--- config.mk ---
export PLATFORM = ihp-sg13g2
export DESIGN_NAME = mips_seq_alu
export DESIGN_NICKNAME = d
export VERILOG_FILES = /design/src/rtl/mips_seq_alu.sv
export SDC_FILE = /design/constraint.sdc
export NUM_CORES = 1
export LEC_CHECK = 0
export BUFFER_PORTS_ARGS = -buffer_cell sg13g2_buf_2
export CAP_MARGIN = 10
export CORE_ASPECT_RATIO = 2
export CORE_MARGIN = 17
export CORE_UTILIZATION = 68
export CTS_CLUSTER_DIAMETER = 150
export DETAILED_ROUTE_END_ITERATION = 7
export GPL_TIMING_DRIVEN = 0
export PLACE_DENSITY = 0.89
export SETUP_SLACK_MARGIN = 0.02
export SYNTH_ARGS = -nofsm -noshare
export SYNTH_HDL_FRONTEND = slang
export SYNTH_SLANG_ARGS = --single-unit
--- constraint.sdc ---
create_clock -name CLK -period 6.1 [get_ports CLK]
set_clock_uncertainty 0.1 [all_clocks]
set_input_delay 0.305 -clock CLK [delete_from_list [all_inputs] [get_ports CLK]]
set_output_delay 0.305 -clock CLK [all_outputs]
set_load 0.02 [all_outputs]
--- src/rtl/mips_seq_alu.sv ---
// mips_seq_alu: registered MIPS ALU with a valid/ready issue port and an
// iterative multiply/divide unit that owns the architectural HI/LO registers.
//
// Handshake: an operation is accepted on a rising CLK edge where
// in_valid && in_ready; in_ready is high only while the FSM is in IDLE, and
// in_valid is ignored otherwise (nothing is queued). out_valid is a single-cycle
// pulse marking the cycle in which ALUOut/Zero/Overflow/DivZero/HI/LO are final.
module mips_seq_alu #(
    parameter int WIDTH = 32,
    parameter int CNT_W = 6
) (
    input  logic             CLK,
    input  logic             RESET,
    input  logic [3:0]       ALUCtl,
    input  logic [WIDTH-1:0] A,
    input  logic [WIDTH-1:0] B,
    input  logic             in_valid,
    output logic             in_ready,
    output logic             out_valid,
    output logic [WIDTH-1:0] ALUOut,
    output logic             Zero,
    output logic             Overflow,
    output logic             DivZero,
    output logic [WIDTH-1:0] HI,
    output logic [WIDTH-1:0] LO,
    output logic [1:0]       dbg_state
);

    localparam logic [3:0] OP_AND   = 4'd0;
    localparam logic [3:0] OP_OR    = 4'd1;
    localparam logic [3:0] OP_ADD   = 4'd2;
    localparam logic [3:0] OP_XOR   = 4'd3;
    localparam logic [3:0] OP_SLTU  = 4'd4;
    localparam logic [3:0] OP_SUB   = 4'd6;
    localparam logic [3:0] OP_SLT   = 4'd7;
    localparam logic [3:0] OP_MULT  = 4'd8;
    localparam logic [3:0] OP_MULTU = 4'd9;
    localparam logic [3:0] OP_DIV   = 4'd10;
    localparam logic [3:0] OP_DIVU  = 4'd11;
    localparam logic [3:0] OP_NOR   = 4'd12;
    localparam logic [3:0] OP_MFHI  = 4'd13;
    localparam logic [3:0] OP_MFLO  = 4'd14;

    typedef enum logic [1:0] {
        S_IDLE = 2'd0,
        S_MUL  = 2'd1,
        S_DIV  = 2'd2,
        S_FIX  = 2'd3
    } state_t;

    state_t r_state;
    state_t w_state_nx;

    // Multiply: r_acc = {partial high, multiplier shifting out}.
    // Divide:   r_acc = {partial remainder, dividend shifting into quotient}.
    // Divide by zero: r_acc = {A, all ones}, copied straight to HI/LO at FIX.
    logic [2*WIDTH-1:0] r_acc;
    logic [WIDTH-1:0]   r_opb;      // |multiplicand| or |divisor|
    logic [CNT_W-1:0]   r_cnt;
    logic               r_is_mul;
    logic               r_dz;
    logic               r_neg_q;    // product/quotient must be negated
    logic               r_neg_r;    // remainder must be negated (A was negative)

    logic               w_accept;
    logic               w_is_mul;
    logic               w_is_div;
    logic               w_b_zero;
    logic               w_signed_op;
    logic               w_a_neg;
    logic               w_b_neg;
    logic [WIDTH-1:0]   w_abs_a;
    logic [WIDTH-1:0]   w_abs_b;
    logic [WIDTH-1:0]   w_sum;
    logic [WIDTH-1:0]   w_diff;
    logic [WIDTH-1:0]   w_simple_res;
    logic               w_simple_ovf;
    logic               w_last;
    logic [WIDTH-1:0]   w_addend;
    logic [WIDTH:0]     w_mul_add;
    logic [2*WIDTH-1:0] w_mul_next;
    logic [WIDTH:0]     w_trial;
    logic [2*WIDTH-1:0] w_div_next;
    logic [2*WIDTH-1:0] w_prod_neg;
    logic [WIDTH-1:0]   w_quot_neg;
    logic [WIDTH-1:0]   w_rem_neg;
    logic [WIDTH-1:0]   w_fix_hi;
    logic [WIDTH-1:0]   w_fix_lo;

    assign w_is_mul    = (ALUCtl == OP_MULT) || (ALUCtl == OP_MULTU);
    assign w_is_div    = (ALUCtl == OP_DIV)  || (ALUCtl == OP_DIVU);
    assign w_b_zero    = (B == '0);
    assign w_signed_op = (ALUCtl == OP_MULT) || (ALUCtl == OP_DIV);
    assign w_a_neg     = w_signed_op & A[WIDTH-1];
    assign w_b_neg     = w_signed_op & B[WIDTH-1];
    assign w_abs_a     = w_a_neg ? (~A + 1'b1) : A;
    assign w_abs_b     = w_b_neg ? (~B + 1'b1) : B;
    assign w_sum       = A + B;
    assign w_diff      = A - B;
    assign w_last      = (r_cnt == CNT_W'(WIDTH - 1));

    // One shift-add step: conditionally add the multiplicand to the high half,
    // then shift the whole accumulator right, keeping the carry.
    assign w_addend    = r_acc[0] ? r_opb : '0;
    assign w_mul_add   = {1'b0, r_acc[2*WIDTH-1:WIDTH]} + {1'b0, w_addend};
    assign w_mul_next  = {w_mul_add, r_acc[WIDTH-1:1]};

    // One restoring-division step: shift the next dividend bit into the
    // remainder and keep the subtraction only when it does not borrow.
    assign w_trial     = {r_acc[2*WIDTH-1:WIDTH], r_acc[WIDTH-1]} - {1'b0, r_opb};
    assign w_div_next  = w_trial[WIDTH] ? {r_acc[2*WIDTH-2:0], 1'b0}
                                        : {w_trial[WIDTH-1:0], r_acc[WIDTH-2:0], 1'b1};

    assign w_prod_neg  = ~r_acc + 1'b1;
    assign w_quot_neg  = ~r_acc[WIDTH-1:0] + 1'b1;
    assign w_rem_neg   = ~r_acc[2*WIDTH-1:WIDTH] + 1'b1;

    assign in_ready    = (r_state == S_IDLE);
    assign dbg_state   = r_state;

    // Single-cycle result and ADD/SUB signed overflow for the simple ops.
    always_comb begin
        w_simple_res = '0;
        w_simple_ovf = 1'b0;
        case (ALUCtl)
            OP_AND:  w_simple_res = A & B;
            OP_OR:   w_simple_res = A | B;
            OP_XOR:  w_simple_res = A ^ B;
            OP_NOR:  w_simple_res = ~(A | B);
            OP_ADD: begin
                w_simple_res = w_sum;
                w_simple_ovf = (A[WIDTH-1] == B[WIDTH-1]) && (w_sum[WIDTH-1] != A[WIDTH-1]);
            end
            OP_SUB: begin
                w_simple_res = w_diff;
                w_simple_ovf = (A[WIDTH-1] != B[WIDTH-1]) && (w_diff[WIDTH-1] != A[WIDTH-1]);
            end
            OP_SLTU: w_simple_res = {{(WIDTH-1){1'b0}}, (A < B)};
            OP_SLT:  w_simple_res = {{(WIDTH-1){1'b0}}, ($signed(A) < $signed(B))};
            OP_MFHI: w_simple_res = HI;
            OP_MFLO: w_simple_res = LO;
            default: w_simple_res = '0;
        endcase
    end

    // Sign correction of the finished magnitude result, applied in FIX.
    always_comb begin
        w_fix_hi = r_acc[2*WIDTH-1:WIDTH];
        w_fix_lo = r_acc[WIDTH-1:0];
        if (r_is_mul) begin
            if (r_neg_q) begin
                w_fix_hi = w_prod_neg[2*WIDTH-1:WIDTH];
                w_fix_lo = w_prod_neg[WIDTH-1:0];
            end
        end else if (!r_dz) begin
            if (r_neg_q) w_fix_lo = w_quot_neg;
            if (r_neg_r) w_fix_hi = w_rem_neg;
        end
    end

    // Next-state logic for the multiply/divide sequencer.
    always_comb begin
        w_state_nx = r_state;
        w_accept   = 1'b0;
        case (r_state)
            S_IDLE: begin
                if (in_valid) begin
                    w_accept = 1'b1;
                    if (w_is_mul)      w_state_nx = S_MUL;
                    else if (w_is_div) w_state_nx = w_b_zero ? S_FIX : S_DIV;
                end
            end
            S_MUL:   if (w_last) w_state_nx = S_FIX;
            S_DIV:   if (w_last) w_state_nx = S_FIX;
            S_FIX:   w_state_nx = S_IDLE;
            default: w_state_nx = S_IDLE;
        endcase
    end

    // State register.
    always_ff @(posedge CLK or posedge RESET) begin
        if (RESET) r_state <= S_IDLE;
        else       r_state <= w_state_nx;
    end

    // Operand latching, iteration datapath, HI/LO and registered outputs.
    always_ff @(posedge CLK or posedge RESET) begin
        if (RESET) begin
            r_acc     <= '0;
            r_opb     <= '0;
            r_cnt     <= '0;
            r_is_mul  <= 1'b0;
            r_dz      <= 1'b0;
            r_neg_q   <= 1'b0;
            r_neg_r   <= 1'b0;
            out_valid <= 1'b0;
            ALUOut    <= '0;
            Zero      <= 1'b0;
            Overflow  <= 1'b0;
            DivZero   <= 1'b0;
            HI        <= '0;
            LO        <= '0;
        end else begin
            out_valid <= 1'b0;
            case (r_state)
                S_IDLE: begin
                    if (w_accept) begin
                        if (w_is_mul || w_is_div) begin
                            r_cnt    <= '0;
                            r_is_mul <= w_is_mul;
                            r_dz     <= w_is_div && w_b_zero;
                            r_neg_q  <= w_a_neg ^ w_b_neg;
                            r_neg_r  <= w_a_neg;
                            r_opb    <= w_abs_b;
                            if (w_is_div && w_b_zero) r_acc <= {A, {WIDTH{1'b1}}};
                            else                      r_acc <= {{WIDTH{1'b0}}, w_abs_a};
                        end else begin
                            ALUOut    <= w_simple_res;
                            Zero      <= (w_simple_res == '0);
                            Overflow  <= w_simple_ovf;
                            DivZero   <= 1'b0;
                            out_valid <= 1'b1;
                        end
                    end
                end
                S_MUL: begin
                    r_acc <= w_mul_next;
                    r_cnt <= r_cnt + 1'b1;
                end
                S_DIV: begin
                    r_acc <= w_div_next;
                    r_cnt <= r_cnt + 1'b1;
                end
                S_FIX: begin
                    HI        <= w_fix_hi;
                    LO        <= w_fix_lo;
                    ALUOut    <= w_fix_lo;
                    Zero      <= (w_fix_lo == '0);
                    Overflow  <= 1'b0;
                    DivZero   <= r_dz;
                    out_valid <= 1'b1;
                end
                default: ;
            endcase
        end
    end

endmodule

==> metrics.txt, run 1 <==
FF-to-FF path depth=16; Net Sw Frac=43.8%; CTS tree=done; first-pass GRT wire length=203000 µm; Root Driver=buf_16; Critical Path RT=6.12 ns; crit path launch type=input port; largest net degree at the start of global routing=9; Post-CTS Setup Inserts=0; Yosys top cell area share=25.4%; vias post-DR=28900; Crit path arrival time=4.89 ns; initial antenna violation count=0; Internal=5300 µW; Leakage=1.14 µW; die footprint=77600 µm²; non-filler cells in the finished layout=3744; CTS clk-pin slew, worst paths=0.03 ns; fin nets=3815; router iterations before antenna repair=6; Antenna Violating Nets Remaining=0; reg2reg end=r_acc[56]; vias per cell=7.72; RSZ-0062 raised after global routing=false; Port Buffers=113; f_max=0.205 GHz; Metal2 Resource Use GR=55.1%; Bufs on Longest Clock Path=3; Seq/Total Area, Yosys=25.4%; most frequent cells in the layout=buf_1 (587), o21ai_1 (457), nand2_1 (410), nor2_1 (305), xnor2_1 (240); vias in the first global route=25300; most crowded layer after global routing=Metal2; starting DRC count in detailed routing=4259; max-fanout violation count=0; area leader, netlist=dfrbpq_1; Metal3 usage=27.3%; max-cap viol count=0; Switch Pwr=4130 µW; clock tree sinks=208; GR Util Metal4=17.5%; Worst Hold Depth=3; cell count after placement=3711; row count=90; Synth Flop Type=dfrbpq_1; top area cells in the synthesized netlist=dfrbpq_1 (25%), o21ai_1 (10%), xnor2_1 (8.7%); chip height=377 µm; post-cts sizing count=0; CP Launch Point=B[1]; Syn Nets=3400; Pins Over Slew Limit=0; fin util=76.4%; antenna cell count=0; Relative slew margins=78.8%; Top Ports=174; post-route minimum period=4.87 ns; Yosys warnings=1; post-synthesis average cell area=12.0 µm²; H-tree level count=2; Clock Power Share=13.1%; setup tns final=0 ns; Num CTS Buffers=31; HP Class=input port to flop; Tap Cells=0; RR Startpoint=r_acc[0]; distinct cell type count after synthesis=37; Fin. Hold Viols=0; Comb power frac=55.5%; routability cong.=0.592; CP Capture Type=flop; starting density of the core=68.7%; HPWL after DPL=119000 µm; outcome=complete, no violations; die width=206 µm; hold buffer count at cts=0; Synth Instances=3329; GRT Util Overall=23.8%; area delta synth->final=11.2%; Worst-Skew Late Latency=0.27 ns; Core Area=58300 µm²; Final Setup Violations=0; power per standard cell area=212 nW/µm²; worst hold endpoint=r_opb[29]; Mapped Area=40100 µm²; WL final=144000 µm; Setup Crit Path Kind=input port to flop; Peak VDD IR=7.06 mV; actual slew at the worst max-slew pin=0.532 ns; synthesized flop and latch total=208; post-DR wirelength/cell=38.3 µm; DR DRC count=0; maximum fanout along the worst path=8; Tcrit/Tclk final=79.8%; commonest non-fill, non-tap cell in the layout=buf_1; sequential share of power=31.4%; remaining global-route overflow=0; flop2flop setup slack=1.71 ns; hold_sp=B[29]; fraction of layout cells with a size suffix above 1=7.26%
[worst max-delay path: stages]
cell and delay, ns:
buf_8 0.06, buf_16 0.07, buf_1 0.18, nor4_2 0.26
nand4_1 0.32, nor4_2 0.24, nand4_1 0.31, nor4_2 0.26
and3_1 0.20, buf_8 0.09, nand2_2 0.06, nor4_2 0.16
nand2b_2 0.11, nor3_2 0.11, nand2_2 0.13, nor4_2 0.22
nand2_2 0.10, buf_8 0.10, buf_1 0.22, nor2_2 0.11
buf_8 0.10, buf_1 0.42, buf_16 0.19, buf_1 0.28
a221oi_1 0.16, o21ai_1 0.12
[cell usage after synthesis, types with 66 or more instances]
library cell	instances
buf_1	318
a21oi_1	212
a21o_1	67
inv_1	148
nand2b_1	66
nor2_1	305
and2_1	67
o21ai_1	457
nor3_1	80
nand2_1	410
a221oi_1	97
xnor2_1	240
a22oi_1	93
dfrbpq_1	208
nand3_1	107
[per-layer routing]
| layer | wire (µm) | vias to the layer above | part of all wire [%] |
|---|---|---|---|
| Metal5 | 1250 | - | 0.87 |
| Metal4 | 42300 | 239 | 29 |
| Metal3 | 47500 | 3594 | 33 |
| Metal2 | 52500 | 12700 | 37 |
| Metal1 | - | 12300 | - |
[registers in the layout (all words and copies together) (netlist names)]
signal,cells
dbg_state,2
r_acc,64
DivZero,1
r_cnt,6
r_opb,32
LO,32
r_is_mul,1
ALUOut,32
out_valid,1
r_neg_r,1
Zero,1
Overflow,1
r_neg_q,1
HI,32
r_dz,1
[worst max path at each step]
| stage | to | slack (ns) | cells after the start |
|---|---|---|---|
| finish | r_acc[45] | 1.23 | 26 |
| detailed placement | r_acc[45] | 1.16 | 26 |
| global placement | r_acc[54] | 0.35 | 2 |
| CTS | r_acc[44] | 1.44 | 26 |
| floorplan | ALUOut[0] | 1.96 | 1 |
| global route | r_acc[45] | 1.13 | 26 |
[per-stage QoR]
step                      power, µW  hold WS, ns  setup slack [ns]  cell area [µm²]
final                          9440        0.192              1.23            44600
after global routing           9760        0.190              1.13            44600
after CTS                      9180        0.163              1.44            44600
after detailed placement       7890        0.185              1.16            43100
after global placement         7460        0.175             0.349            41100
after floorplan                6150        0.161              1.96            40100
[cells by family (layout without fill, tap and decap cells)]
kind of cell / Yosys count / after routing / share of synthesized area, %
AOI/OAI and AO/OA: 926 / 926 / 23.3
xor gates and xnor gates: 304 / 304 / 11.0
buffers and inverters: 568 / 983 / 10.9
DFF: 208 / 208 / 25.4
muxes: 49 / 49 / 2.22
and+or+nand+nor: 1274 / 1274 / 27.1
[power by group through the flow]
stage	sequential, µW	clock (µW)	combinational (µW)
after floorplan	3020	0	3140
after global placement	2970	0	4490
after detailed placement	2960	0	4940
after CTS	2950	1220	5020
after global routing	2990	1270	5500
final	2960	1240	5240
[cell type report]
class	instances	area [µm²]
Clock buffer	33	1500
Buffer	419	3560
Fill cell	2665	13700
Sequential cell	208	10200
Inverter	149	813
Timing Repair Buffer	382	2980
Multi-Input combinational cell	2553	25500
No activity file was read; power rests on OpenSTA's default activity.
==> run 2: changes to the inputs <==
--- a/config.mk
+++ b/config.mk
@@ -9,11 +9,11 @@
 export CAP_MARGIN = 10
 export CORE_ASPECT_RATIO = 2
 export CORE_MARGIN = 17
-export CORE_UTILIZATION = 68
+export CORE_UTILIZATION = 63
 export CTS_CLUSTER_DIAMETER = 150
 export DETAILED_ROUTE_END_ITERATION = 7
 export GPL_TIMING_DRIVEN = 0
-export PLACE_DENSITY = 0.89
+export PLACE_DENSITY = 0.83
 export SETUP_SLACK_MARGIN = 0.02
 export SYNTH_ARGS = -nofsm -noshare
 export SYNTH_HDL_FRONTEND = slang
==> constraint.sdc (replaced) <==
create_clock -name CLK -period 4.5 [get_ports CLK]
set_clock_uncertainty 0.1 [all_clocks]
set_input_delay 0.225 -clock CLK [delete_from_list [all_inputs] [get_ports CLK]]
set_output_delay 0.225 -clock CLK [all_outputs]
set_load 0.02 [all_outputs]
==> run 2 against run 1 <==
Wire length rose by 0.26%. Setup slack worse by 1.1 ns. Core utilization down 5.0 points. Sequential share of layout area about the same. Largest power group unchanged. Highest routed layer unchanged. Critical path depth shrank 3. Global-route usage shrank 1.5 points. Critical endpoint is now Zero.
==> metrics.txt, run 2 (same netlist as run 1, synthesis figures left out) <==
Core Area=62400 µm²; GRT Util Overall=22.3%; die footprint=83000 µm²; Finished Cell Area=44600 µm²; setup tns final=0 ns; Port Buffers=113; GR Util Metal4=13.4%; starting density of the core=64.2%; Crit path buffers/inverters=7; clock tree sinks=208; Worst-Skew Late Latency=0.27 ns; Critical Path RT=4.54 ns; max-cap viol count=0; outcome=complete, no violations; DR DRC count=0; Num CTS Buffers=31; RR Startpoint=r_acc[0]; chip height=391 µm; Setup Crit Path Kind=input port to flop; crit-path cells=buf_2, buf_1, buf_1, nor2_1, buf_1, buf_1, nand2_1, buf_1, buf_1, o21ai_1, o21ai_1, nand3_1, nor4_1, and4_1, and4_1, nand4_1, nor4_1, and4_1, and4_1, nand4_1, nor3_1, and4_1, a21o_1; H-tree level count=2; RSZ-0062 raised after global routing=false; max-fanout violation count=0; f_max=0.228 GHz; WL final=144000 µm; WP depth=23; commonest non-fill, non-tap cell in the layout=buf_1; post-route minimum period=4.38 ns; Worst path most repeated cell=buf_1; hold_sp=B[29]; most crowded layer after global routing=Metal2; fin nets=3817; vias in the first global route=24700; vias post-DR=28800; Tcrit/Tclk final=97.3%; HP Class=input port to flop; Top delay family on crit path=simple AND/OR/NAND/NOR gates; Peak VDD IR=5.14 mV; Pins Over Slew Limit=0; Fin. Hold Viols=0; maximum fanout along the worst path=8; flop2flop setup slack=0.34 ns; row count=93; fill count=3151; most frequent cells in the layout=buf_1 (584), o21ai_1 (457), nand2_1 (410), nor2_1 (305), xnor2_1 (240); Reg with most FFs=r_acc; max reg flops=64; Tap Cells=0; area delta synth->final=11.3%; die width=212 µm; Metal2 Resource Use GR=54.0%; worst setup path end=Zero; actual slew at the worst max-slew pin=0.526 ns; fraction of layout cells with a size suffix above 1=7.39%; Metal3 usage=26.0%; CTS tree=done; Top Ports=174; Placement Cell Area=43100 µm²; router iterations before antenna repair=6; starting DRC count in detailed routing=4497; Antenna Violating Nets Remaining=0; largest net degree at the start of global routing=9; Leakage=1.37 µW; reg2reg end=r_acc[56]; Final Setup Violations=0; Bufs on Longest Clock Path=3; vias per cell=7.68; initial antenna violation count=0; power per standard cell area=285 nW/µm²; routability cong.=0.603; CTS clk-pin slew, worst paths=0.03 ns; CP Capture Type=flop; FF-to-FF path depth=16; CP max-delay cell=nor4_1; HPWL after DPL=121000 µm; CP Launch Point=ALUCtl[3]; post-DR wirelength/cell=38.4 µm; Crit path largest cell delay=0.35 ns; Crit path arrival time=4.42 ns; crit path launch type=input port; Relative slew margins=79.0%; remaining global-route overflow=0; Root Driver=buf_16; first-pass GRT wire length=203000 µm; antenna cell count=0
## run 2: changes by cell type in the layout (fill, tap and decap cells not counted), sizes merged
| cell | change |
|---|---|
| buf | +2 |
## run 2: worst min-delay path, delay by kind of cell
family | cells | cell delay (ns)
compound gates | 1 | 0.05
xor+xnor | 1 | 0.10
buf+inv | 1 | 0.09
## run 2: final cells by class
cell class	count	area [µm²]	area share (%)
Multi-Input combinational cell	2553	25500	57.2
Timing Repair Buffer	384	3010	6.76
Clock buffer	33	1500	3.36
Inverter	149	813	1.82
Buffer	419	3560	7.98
Sequential cell	208	10200	22.9
## run 2: per-layer routing
layer	part of all wire, %	routed length (µm)
Metal3	34	48400
Metal4	27	39300
Metal5	0.58	833
Metal2	39	55500
## run 2: report_power, final
group / total, µW / switching, µW / internal, µW
clock: 1680 / 615 / 1070
sequential: 4010 / 375 / 3640
combinational: 7010 / 4520 / 2490
## run 2: how the worst min path moves through the flow
stage | cells past startpoint | end
after detailed placement | 2 | DivZero
final | 3 | r_opb[29]
after floorplan | 2 | r_neg_r
after CTS | 3 | r_opb[29]
after global routing | 3 | r_opb[29]
after global placement | 2 | r_neg_r
## run 2: per-stage QoR
| step | cells | utilization [%] | power [µW] | hold WS, ns | setup WS, ns |
|---|---|---|---|---|---|
| final | 3746 | 71.4 | 12700 | 0.145 | 0.122 |
| after global routing | 3746 | 71.4 | 13200 | 0.0934 | 0.0543 |
| after CTS | 3744 | 71.4 | 12400 | 0.0983 | 0.111 |
| after detailed placement | 3711 | 69.0 | 10700 | 0.182 | -0.406 |
| after global placement | 3442 | 65.8 | 10200 | 0.173 | -1.27 |
| after floorplan | 3329 | - | 8340 | 0.161 | 0.443 |
## run 2: repair_timing
item,in CTS,in global routing
setup buffers,0,2
pin swaps,0,2
hold buffers,0,0
setup endpoints to repair,8,30
gates resized for setup,1,2
==> run 3: changes to the inputs <==
--- a/config.mk
+++ b/config.mk
@@ -5,6 +5,7 @@
 export SDC_FILE = /design/constraint.sdc
 export NUM_CORES = 1
 export LEC_CHECK = 0
+export ABC_AREA = 1
 export BUFFER_PORTS_ARGS = -buffer_cell sg13g2_buf_2
 export CAP_MARGIN = 10
 export CORE_ASPECT_RATIO = 2
@@ -13,7 +14,7 @@
 export CTS_CLUSTER_DIAMETER = 150
 export DETAILED_ROUTE_END_ITERATION = 7
 export GPL_TIMING_DRIVEN = 0
-export PLACE_DENSITY = 0.83
+export PLACE_DENSITY = 0.84
 export SETUP_SLACK_MARGIN = 0.02
 export SYNTH_ARGS = -nofsm -noshare
 export SYNTH_HDL_FRONTEND = slang
==> run 3 against run 2 <==
Critical endpoint is now HI[25]. Die area decreased by 9.4%. Design area decreased by 11%. Cell count decreased by 12%. Critical path type is now flop to flop. Sequential power increased by 3%.
==> metrics.txt, run 3 <==
Pins Over Slew Limit=0; max reg flops=64; Final Setup Violations=0; f_max=0.230 GHz; Bufs on Longest Clock Path=3; Post-synth top cells=nand2_1 (388), nor2_1 (299), inv_1 (298); first-pass GRT wire length=161000 µm; die width=203 µm; HP Class=input port to flop; outcome=complete, no violations; fill count=2904; H-tree level count=2; antenna cell count=0; HPWL after DPL=95200 µm; Internal=7360 µW; Switch Pwr=5250 µW; storage element area=10200 µm²; row count=88; CTS tree=done; wl on Metal2=48100 µm; Total Power=12600 µW; uppermost layer routed=Metal5; maximum fanout along the worst path=8; max-cap viol count=0; Antenna Violating Nets Remaining=0; CTS clk-pin slew, worst paths=0.03 ns; Metal3 WL=39500 µm; area leader, netlist=dfrbpq_1; Mapped Area=35800 µm²; area delta synth->final=10.7%; CP Capture Type=flop; Leakage=1.25 µW; Top Ports=174; Placement Cell Area=37900 µm²; vias post-DR=23900; Synth Instances=2986; Peak VDD IR=4.76 mV; Num CTS Buffers=31; count leader, synth=nand2_1; distinct cell type count after synthesis=36; multi-input logic area=20200 µm²; WL final=113000 µm; CP max-delay cell=nand4_1; synthesized flop and latch total=208; DR DRC count=0; largest net degree at the start of global routing=9; Tcrit/Tclk final=96.6%; vias in the first global route=20900; actual slew at the worst max-slew pin=0.424 ns; Finished Cell Area=39600 µm²; Fin. Hold Viols=0; sequential share of power=32.7%; initial antenna violation count=0; setup tns final=0 ns; starting density of the core=64.0%; post-route minimum period=4.35 ns; die footprint=75100 µm²; Seq/Total Area, Yosys=28.5%; Tap Cells=0; worst setup margin=0.151 ns; fin nets=3380; vias per cell=7.23; power per standard cell area=318 nW/µm²; Core Area=55900 µm²; chip height=371 µm; Relative slew margins=83.1%; Net Sw Frac=41.6%; GRT Util Overall=19.4%; Syn Nets=3057; FF-to-FF path depth=43; Worst Hold Depth=3; Critical Path RT=4.53 ns; Crit path arrival time=4.38 ns; router iterations before antenna repair=5; fraction of layout cells with a size suffix above 1=15.5%; Reg with most FFs=r_acc; Crit path largest cell delay=0.19 ns; Setup Crit Path Kind=flop to flop; starting DRC count in detailed routing=2873; remaining global-route overflow=0; routed length on Metal4=25000 µm; top area cells in the synthesized netlist=dfrbpq_1 (28%), nand2_1 (7.9%), a21oi_1 (6.6%); commonest non-fill, non-tap cell in the layout=nand2_1; Yosys top cell area share=28.5%; Port Buffers=110; Worst path most repeated cell=nor2_2; Root Driver=buf_16; worst hold slack=0.0544 ns; post-synthesis average cell area=12.0 µm²; Yosys warnings=1; clock tree sinks=208; Worst-Skew Late Latency=0.26 ns; crit path launch type=flop; Comb power frac=54.2%; post-DR wirelength/cell=34.2 µm; max-fanout violation count=0; most frequent cells in the layout=nand2_1 (388), buf_1 (331), nor2_1 (299), inv_1 (298), a21oi_1 (262); routability cong.=0.571; Synth Flop Type=dfrbpq_1; pre-CTS WS=0.00853 ns; Clock Power Share=13.1%
[run 3: changes by cell type after synthesis, sizes merged, moves of 65 or more]
cell	delta
buf	-146
nand2	+67
o21ai	-285
a21oi	+65
xnor2	-133
a22oi	+67
inv	+212
nand3	+99
[run 3: worst paths after layout]
kind                       slack, ns          to        from
min in group asynchronous       0.58   r_acc[11]       RESET
max                             0.15      HI[25]    r_acc[2]
min reg2reg                     0.19  ALUOut[24]  ALUOut[24]
max in group asynchronous       2.99   r_acc[60]       RESET
min                             0.05    r_opb[0]        B[0]
max reg2reg                     0.15      HI[25]    r_acc[2]
[run 3: power groups by stage]
stage / combinational [µW] / clock [µW] / sequential (µW)
after floorplan: 4390 / 0 / 4230
after global placement: 6110 / 0 / 4160
after detailed placement: 6560 / 0 / 4120
after CTS: 6590 / 1630 / 4110
after global routing: 7320 / 1710 / 4170
final: 6840 / 1650 / 4120
[run 3: through the flow]
stage	utilization, %	cells
after global placement	65.8	3096
after CTS	70.6	3288
after detailed placement	67.8	3253
after floorplan	-	2986
after global routing	70.9	3309
final	70.9	3309
[run 3: cell families after synthesis]
group,count (synthesis),synth area share [%]
XOR/XNOR,119,4.83
AO/OA/AOI/OAI,708,20.3
AND/OR/NAND/NOR,1317,31.4
buffers and inverters,634,15.0
flip-flops,208,28.5
[run 3: what timing repair did]
item | in CTS | in global routing
gates cloned | 0 | 0
endpoints found under the setup margin | 1 | 39
pin swaps | 2 | 18
resized for setup | 0 | 10
setup buffers | 2 | 21
hold buffers | 0 | 0
[run 3: cell type report]
type | instances | area share, %
inverters | 361 | 5.38
clock buffers | 33 | 3.78
repair buffers | 290 | 5.90
plain buffers | 273 | 8.15
multi-input cells | 2144 | 51.1
flip-flops and latches | 208 | 25.7
[run 3: layer usage]
layer   vias to the layer above  global-route usage [%]
Metal1                    10700                       -
Metal5                        -                       0
Metal3                     2353                    23.2
Metal2                    10800                    49.2
Metal4                      108                    9.27
[run 3: critical path: cells and delay by family (launching register included)]
family | cells | cell delay (ns)
simple gates | 32 | 3.12
buf+inv | 7 | 0.51
compound gates | 4 | 0.29
flops | 1 | 0.18
